File: config.mk
export PLATFORM = asap7
export DESIGN_NAME = wb_initiator
export DESIGN_NICKNAME = d
export VERILOG_FILES = /design/src/rtl/wb_init_pkg.sv /design/src/rtl/wb_initiator.sv
export SDC_FILE = /design/constraint.sdc
export NUM_CORES = 1
export LEC_CHECK = 0
export ABC_AREA = 1
export BUFFER_PORTS_ARGS = -buffer_cell BUFx2_ASAP7_75t_R
export CAP_MARGIN = 20
export CORE_MARGIN = 0.5
export CORE_UTILIZATION = 43
export CORNER = WC
export CTS_BUF_LIST = BUFx4_ASAP7_75t_R BUFx8_ASAP7_75t_R
export DETAILED_ROUTE_END_ITERATION = 16
export HOLD_SLACK_MARGIN = 8.0
export PLACE_DENSITY = 0.69
export SKIP_CTS_REPAIR_TIMING = 1
export SYNTH_ARGS = -nofsm -noshare
export SYNTH_HDL_FRONTEND = slang
export SYNTH_SLANG_ARGS = --single-unit
File: constraint.sdc
# times in ps, capacitances in fF
create_clock -name clk -period 1010 [get_ports clk]
set_clock_uncertainty 5 [all_clocks]
set_input_delay 202 -clock clk [delete_from_list [all_inputs] [get_ports clk]]
set_output_delay 202 -clock clk [all_outputs]
set_load 10 [all_outputs]
File: src/rtl/wb_init_pkg.sv
// Shared types and constants for the Wishbone classic-cycle initiator.
// Holds the FSM state encoding, the per-beat address step and the timeout counter sizing.
package wb_init_pkg;

    typedef enum logic [1:0] {
        IDLE,
        ISSUE,
        RESP
    } state_e;

    localparam int unsigned ADDR_STEP = 4;

    // Width of a counter that must hold the value TIMEOUT; at least one bit even when disabled.
    function automatic int unsigned tmo_cnt_w(input int unsigned timeout);
        return (timeout == 0) ? 1 : $clog2(timeout + 1);
    endfunction

endpackage

File: src/rtl/wb_initiator.sv
// Wishbone classic-cycle initiator: turns a valid/ready request into single or incrementing
// bursts, returns one response per beat and aborts a beat whose ack never arrives.
module wb_initiator
    import wb_init_pkg::*;
#(
    parameter int unsigned ADDR_W  = 28,
    parameter int unsigned DATA_W  = 32,
    parameter int unsigned TIMEOUT = 255
) (
    input  logic              clk,
    input  logic              rst_n,

    input  logic              req_valid,
    output logic              req_ready,
    input  logic              req_we,
    input  logic [ADDR_W-1:0] req_addr,
    input  logic [3:0]        req_len,
    input  logic [3:0]        req_sel,
    input  logic [DATA_W-1:0] req_wdata,
    output logic              wdata_next,

    output logic              rsp_valid,
    input  logic              rsp_ready,
    output logic [DATA_W-1:0] rsp_rdata,
    output logic              rsp_err,
    output logic              rsp_last,

    output logic              wbm_cyc_o,
    output logic              wbm_stb_o,
    output logic              wbm_we_o,
    output logic [3:0]        wbm_sel_o,
    output logic [ADDR_W-1:0] wbm_adr_o,
    output logic [DATA_W-1:0] wbm_dat_o,
    input  logic [DATA_W-1:0] wbm_dat_i,
    input  logic              wbm_ack_i
);

    localparam int unsigned TMO_W = tmo_cnt_w(TIMEOUT);

    state_e           state;
    logic [3:0]       beats_left;
    logic [TMO_W-1:0] tmo_cnt;

    logic last_beat;
    logic ack_edge;
    logic tmo_hit;

    assign req_ready = (state == IDLE);
    assign last_beat = (beats_left == 4'd0);
    assign ack_edge  = wbm_stb_o && wbm_ack_i;

    // Fires on the edge that would bring the counter up to TIMEOUT; an ack on that edge wins.
    assign tmo_hit = (TIMEOUT != 0) && ((32'(tmo_cnt) + 32'd1) == TIMEOUT);

    always_ff @(posedge clk or negedge rst_n) begin
        if (!rst_n) begin
            state      <= IDLE;
            beats_left <= 4'd0;
            tmo_cnt    <= '0;
            wbm_cyc_o  <= 1'b0;
            wbm_stb_o  <= 1'b0;
            wbm_we_o   <= 1'b0;
            wbm_sel_o  <= 4'd0;
            wbm_adr_o  <= '0;
            wbm_dat_o  <= '0;
            rsp_valid  <= 1'b0;
            rsp_rdata  <= '0;
            rsp_err    <= 1'b0;
            rsp_last   <= 1'b0;
            wdata_next <= 1'b0;
        end else begin
            wdata_next <= 1'b0;

            unique case (state)
                IDLE: begin
                    if (req_valid) begin
                        wbm_we_o   <= req_we;
                        wbm_sel_o  <= req_sel;
                        wbm_adr_o  <= req_addr;
                        wbm_dat_o  <= req_we ? req_wdata : '0;
                        beats_left <= req_len;
                        tmo_cnt    <= '0;
                        wbm_cyc_o  <= 1'b1;
                        wbm_stb_o  <= 1'b1;
                        state      <= ISSUE;
                    end
                end

                ISSUE: begin
                    if (ack_edge) begin
                        wbm_stb_o  <= 1'b0;
                        wbm_cyc_o  <= !last_beat;
                        rsp_valid  <= 1'b1;
                        rsp_rdata  <= wbm_we_o ? '0 : wbm_dat_i;
                        rsp_err    <= 1'b0;
                        rsp_last   <= last_beat;
                        wdata_next <= wbm_we_o;
                        state      <= RESP;
                    end else if (tmo_hit) begin
                        wbm_stb_o  <= 1'b0;
                        wbm_cyc_o  <= 1'b0;
                        rsp_valid  <= 1'b1;
                        rsp_rdata  <= '0;
                        rsp_err    <= 1'b1;
                        rsp_last   <= 1'b1;
                        beats_left <= 4'd0;
                        state      <= RESP;
                    end else if (tmo_cnt != {TMO_W{1'b1}}) begin
                        tmo_cnt <= tmo_cnt + 1'b1;
                    end
                end

                RESP: begin
                    if (rsp_ready) begin
                        rsp_valid <= 1'b0;
                        if (rsp_last) begin
                            state <= IDLE;
                        end else begin
                            // cyc is still high here; only stb needs to come back.
                            beats_left <= beats_left - 4'd1;
                            wbm_adr_o  <= wbm_adr_o + ADDR_W'(ADDR_STEP);
                            wbm_dat_o  <= wbm_we_o ? req_wdata : '0;
                            tmo_cnt    <= '0;
                            wbm_stb_o  <= 1'b1;
                            state      <= ISSUE;
                        end
                    end
                end

                default: state <= IDLE;
            endcase
        end
    end

endmodule

==> flow_summary.yaml, run 1 <==
run_status:
  status: "finished, final reports clean"
power_and_ir_drop:
  power_switching_uw: 403
  irDropWorstVdd_mv: 2.08
  p_comb_frac: 0.613
  p_leak_uw: 1.11
  pwr-share-clk: 0.129
  netSwitchingFraction: 0.528
  power_frac_seq: 0.258
  p_int_uw: 359
  power_density_nw_per_um2: 6480
drt:
  routed_via_density: 6.61
  drc: 0
  drtAntennaViolNets: 0
  routed-via-count: 7355
  avgRoutedWirePerCell_um: 1.87
  wl_m2_um: 772
  drt_iter0_drc: 187
  routed_wl_um: 2080
  first_pass_iters: 4
  dr_wl_m4_um: 216
  wl_m3_um: 983
setup_path:
  rrSetupSlack_ps: 258
  cp_num_buf_inv: 3
  critPathMaxFanout: 54
  cp_slowest_cell: "DFFASRHQNx1"
  critPathArrivalTime_ps: 827
  path_delay_family: "buffers and inverters"
  worstSetupStartpointType: "register"
  crit_path_cell_trace: "INVx4, NOR2x2, INVx6, OAI21x1, NOR2x2, INVx3, AO21x1, AO21x1, OA21x2"
  required_ps: 1085
  crit_path_end_kind: "register"
  worstSetupPathType: "register to register"
  max_stage_delay_ps: 123
place:
  port_buffers: 209
  dp_hpwl_um: 1470
  place_ws_ps: 255
  place_inst: 1080
  place_area_um2: 113
  gp_congestion: 0.538
global_route:
  grt_pass1_wl_um: 3270
  grt_pass1_vias: 6722
  grt_util_all_layers: 0.103
  grt_max_degree: 71
  overflow: 0
die:
  die_h_um: 15.7
  die_w_um: 15.7
  core_area_um2: 213
  io-pin-count: 210
  rows: 54
  dieArea_um2: 246
  initial_core_util: 0.435
min_path:
  hp-class: "register to register"
timing:
  timing.fmax_mhz: 1330
  setup_violations: 0
  tightest_slew_ps: 250
  post-route-min-period_ps: 752
  finalHoldViolations: 0
  finalSetupTns_ps: 0
  final.setup.worst_slack_ps: 258
  slew_violations: 0
  slew_headroom: 0.219
  timing.final.crit_share: 0.744
  rsz0062_at_grt: "false"
synthesis:
  synth_cells: 676
  synth_flop_cell: "DFFASRHQNx1"
  synth_area_um2: 92.8
  synth_common_cells: "123 x INVx1, 117 x DFFASRHQNx1, 97 x AO21x1, 50 x AND3x1, 46 x NAND2x1"
  yosys_warnings: 1
  ys_seq_area_frac: 0.478
  syn_avg_cell_area_um2: 0.137
  synth-async-reset-ratio: 1.00
  synth_area_leader_cell: "DFFASRHQNx1"
  ys_ff_latch: 117
  yosysMostFrequentCell: "INVx1"
  yosysTopAreaCellShare: 0.478
  synth.area.top_cells: "DFFASRHQNx1 48%, AO21x1 9.1%, INVx1 5.8%"
  yosysUniqueCellTypes: 37
final_layout:
  diodes: 0
  drive_gt1_frac: 0.315
  fill_cells: 1217
  area_delta_synth_final_pct: 26.9
  finalNonFillerCells: 1112
  nets: 1097
  final_area_um2: 118
cts:
  cts_tree: "done"
  cts_buffers: 17
  clk_latency_ps: 114
  htreeDepth: 4
  path_clk_slew_ps: 24
  cts.sinks: 117
  cts_buffer_depth: 2
  clk_root_buffer_cell: "BUFx4"
flow_run:
  max_cap_viol_count: 0
-- cells in the final DEF, fill, tap and decap left out, types with 5 or more instances in the layout --
cell type,synthesis,layout
BUFx2,25,213
INVx1,123,122
AOI21x1,21,21
NAND2x1,46,46
AO22x1,5,5
AO21x1,97,97
TIEHIx1,1,117
NOR2x1,22,22
DFFASRHQNx1,117,117
AO21x2,8,8
INVx6,2,5
AND4x1,35,35
AND3x1,50,50
OAI21x1,29,29
OA21x2,21,21
OR3x1,8,8
NAND3x1,9,9
INVx2,3,5
AND2x2,13,13
AOI22x1,5,5
BUFx8,1,16
INVx4,2,6
-- area by class of cell --
type | count | area (µm²) | share of cell area
clock buffer | 18 | 3.00 | 0.0255
multi-input combinational | 392 | 39.1 | 0.332
sequential | 117 | 44.4 | 0.377
inverter | 131 | 6.05 | 0.0514
tie | 117 | 5.12 | 0.0435
clock inverter | 14 | 1.28 | 0.0109
timing repair buffer | 215 | 15.7 | 0.134
tap | 108 | 3.15 | 0.0267
-- through the flow --
step / total power [µW] / hold WS (ps) / util
CTS: 766 / 80.2 / 0.552
finish: 763 / 79.4 / 0.552
global placement: 664 / 78.4 / 0.532
detailed placement: 667 / 80.3 / 0.532
floorplan: 597 / 75.7 / -
global route: 788 / 83.0 / 0.552
-- sequential cells by signal, indices dropped and copies added (netlist names), 2 cells and up --
name	count
rsp_rdata	32
wbm_adr_o	28
state	2
beats_left	4
wbm_dat_o	32
tmo_cnt	8
wbm_sel_o	4
-- worst paths after layout --
kind	startpoint	to	cells after the start
max	state[0]	wbm_adr_o[20]	9
min	rsp_err	rsp_err	1
max reg2reg	state[0]	wbm_adr_o[20]	9
min reg2reg	rsp_err	rsp_err	1
max in group asynchronous	rst_n	wbm_adr_o[20]	2
min in group asynchronous	rst_n	wbm_adr_o[17]	1
-- metal layers --
layer / vias to the layer above / track usage / part of all wire
M6: 0 / 0 / 0
M4: 144 / 0.0254 / 0.10
M3: 548 / 0.197 / 0.47
M2: 3927 / 0.247 / 0.37
M5: 2 / 0.0374 / 0.050
M7: - / 0 / 0
M1: 2734 / - / -
-- power groups by stage --
stage / clock network (µW) / logic [µW] / registers [µW]
6_report: 98.7 / 467 / 197
2_1_floorplan: 0 / 400 / 197
3_3_place_gp: 0 / 466 / 199
4_1_cts: 100 / 468 / 197
5_1_grt: 104 / 485 / 200
3_5_place_dp: 0 / 467 / 199
-- cells by family after synthesis --
family,share of synthesized area
flops,0.478
other cells,0.000471
xor+xnor,0.00864
compound gates,0.209
simple gates,0.204
buf+inv,0.100
Power figures use the tool's default switching activity.
==> run 2, diff against run 1 <==
- PLACE_DENSITY: 0.69 -> 0.71
- clock period: 1010 -> 606 ps (I/O delays scaled with it)
==> run 2 against run 1 <==
Worst setup slack worse by 180 ps; worst hold slack lost 58 ps; critical path type unchanged; global-route usage is 0.070 points lower; critical endpoint is now wbm_adr_o[22]; die area did not move; critical path depth is the same; wire length down 2.6%; maximum frequency rose by 43%; non-clock buffer count grew 6; largest cell class unchanged; largest power group unchanged.
==> flow_summary.yaml, run 2 (same netlist as run 1, synthesis figures left out) <==
run_status:
  status: "finished, final reports clean"
setup_path:
  critPathMaxFanout: 23
  required_ps: 682
  worstSetupStartpointType: "register"
  worstSetupPathType: "register to register"
  crit_path_end_kind: "register"
  critPathArrivalTime_ps: 601
drt:
  routed-via-count: 7282
  drc: 0
  routed_via_density: 6.51
  drt_iter0_drc: 191
  drtAntennaViolNets: 0
  first_pass_iters: 4
  avgRoutedWirePerCell_um: 1.81
  routed_wl_um: 2020
cts:
  cts_buffer_depth: 2
  path_clk_slew_ps: 24
  cts_buffers: 17
  htreeDepth: 4
  cts.sinks: 117
  clk_root_buffer_cell: "BUFx4"
  cts_tree: "done"
  clk_latency_ps: 115
die:
  core_area_um2: 213
  die_w_um: 15.7
  io-pin-count: 210
  dieArea_um2: 246
  initial_core_util: 0.435
  die_h_um: 15.7
  rows: 54
place:
  port_buffers: 209
  gp_congestion: 0.532
  dp_hpwl_um: 1480
  place_ws_ps: 82.6
timing:
  slew_headroom: 0.278
  whs_ps: 21.1
  setup_violations: 0
  slew_violations: 0
  timing.fmax_mhz: 1910
  timing.final.crit_share: 0.866
  finalSetupTns_ps: 0
  post-route-min-period_ps: 525
  rsz0062_at_grt: "false"
  tightest_slew_ps: 231
  finalHoldViolations: 0
  final.setup.worst_slack_ps: 81.2
final_layout:
  largest_registers: "rsp_rdata x32, wbm_dat_o x32, wbm_adr_o x28"
  diodes: 0
  nets: 1103
  drive_gt1_frac: 0.319
  area_delta_synth_final_pct: 27.9
  mostFrequentLayoutCell: "BUFx2"
  final_cell_mix: "214 x BUFx2, 122 x INVx1, 117 x DFFASRHQNx1, 117 x TIEHIx1, 97 x AO21x1"
global_route:
  grt_pass1_wl_um: 3250
  grt_max_degree: 74
  grt_util_all_layers: 0.102
  grt_pass1_vias: 6810
  overflow: 0
min_path:
  hp-class: "primary input to register"
power_and_ir_drop:
  p_leak_uw: 1.13
  power_density_nw_per_um2: 10800
  irDropWorstVdd_mv: 3.13
flow_run:
  max_cap_viol_count: 0
run 2: cell type report:
type	instances	area [µm²]
Inverter	131	6.05
Sequential cell	117	44.4
Tap cell	108	3.15
Fill cell	1156	94.7
Clock buffer	19	3.25
Clock inverter	13	1.22
Timing Repair Buffer	221	16.4
Tie cell	117	5.12
Multi-Input combinational cell	392	39.1
run 2: critical path: stages, from the launching register on:
cell	delay, ps
DFFASRHQNx1	124
INVx4	28
NOR2x2	28
INVx6	32
OAI21x1	46
NOR2x2	30
INVx3	54
BUFx2	86
AOI21x1	30
AOI21x1	20
run 2: stage by stage:
| step | power (µW) | cell area, µm² | utilization | instances |
|---|---|---|---|---|
| global route | 1320 | 119 | 0.556 | 1118 |
| floorplan | 994 | 97.9 | - | 792 |
| CTS | 1280 | 119 | 0.556 | 1118 |
| finish | 1280 | 119 | 0.556 | 1118 |
| global placement | 1110 | 114 | 0.535 | 1086 |
| detailed placement | 1110 | 114 | 0.535 | 1086 |
run 2: per-layer routing:
metal	routed length, µm	track usage	up-vias	part of all wire
M7	0	0	-	0
M6	0	0	0	0
M5	91	0.0303	2	0.045
M4	207	0.0292	138	0.10
M3	959	0.197	505	0.47
M2	764	0.247	3891	0.38
M1	-	-	2746	-
run 2: final timing paths:
| kind | start | to | slack (ps) | depth (start not counted) |
|---|---|---|---|---|
| max in group asynchronous | rst_n | rsp_rdata[21] | 382 | 2 |
| min in group asynchronous | rst_n | wbm_adr_o[26] | 39 | 1 |
| worst min register to register | wbm_cyc_o | wbm_cyc_o | 79 | 1 |
| worst min-delay path | rsp_ready | state[1] | 21 | 2 |
| worst max register to register | state[0] | wbm_adr_o[22] | 81 | 9 |
| worst max-delay path | state[0] | wbm_adr_o[22] | 81 | 9 |
run 2: power breakdown:
group          switching (µW)  internal (µW)
clock                    80.2           90.3
sequential               44.7            284
combinational             547            231
total                     672            605
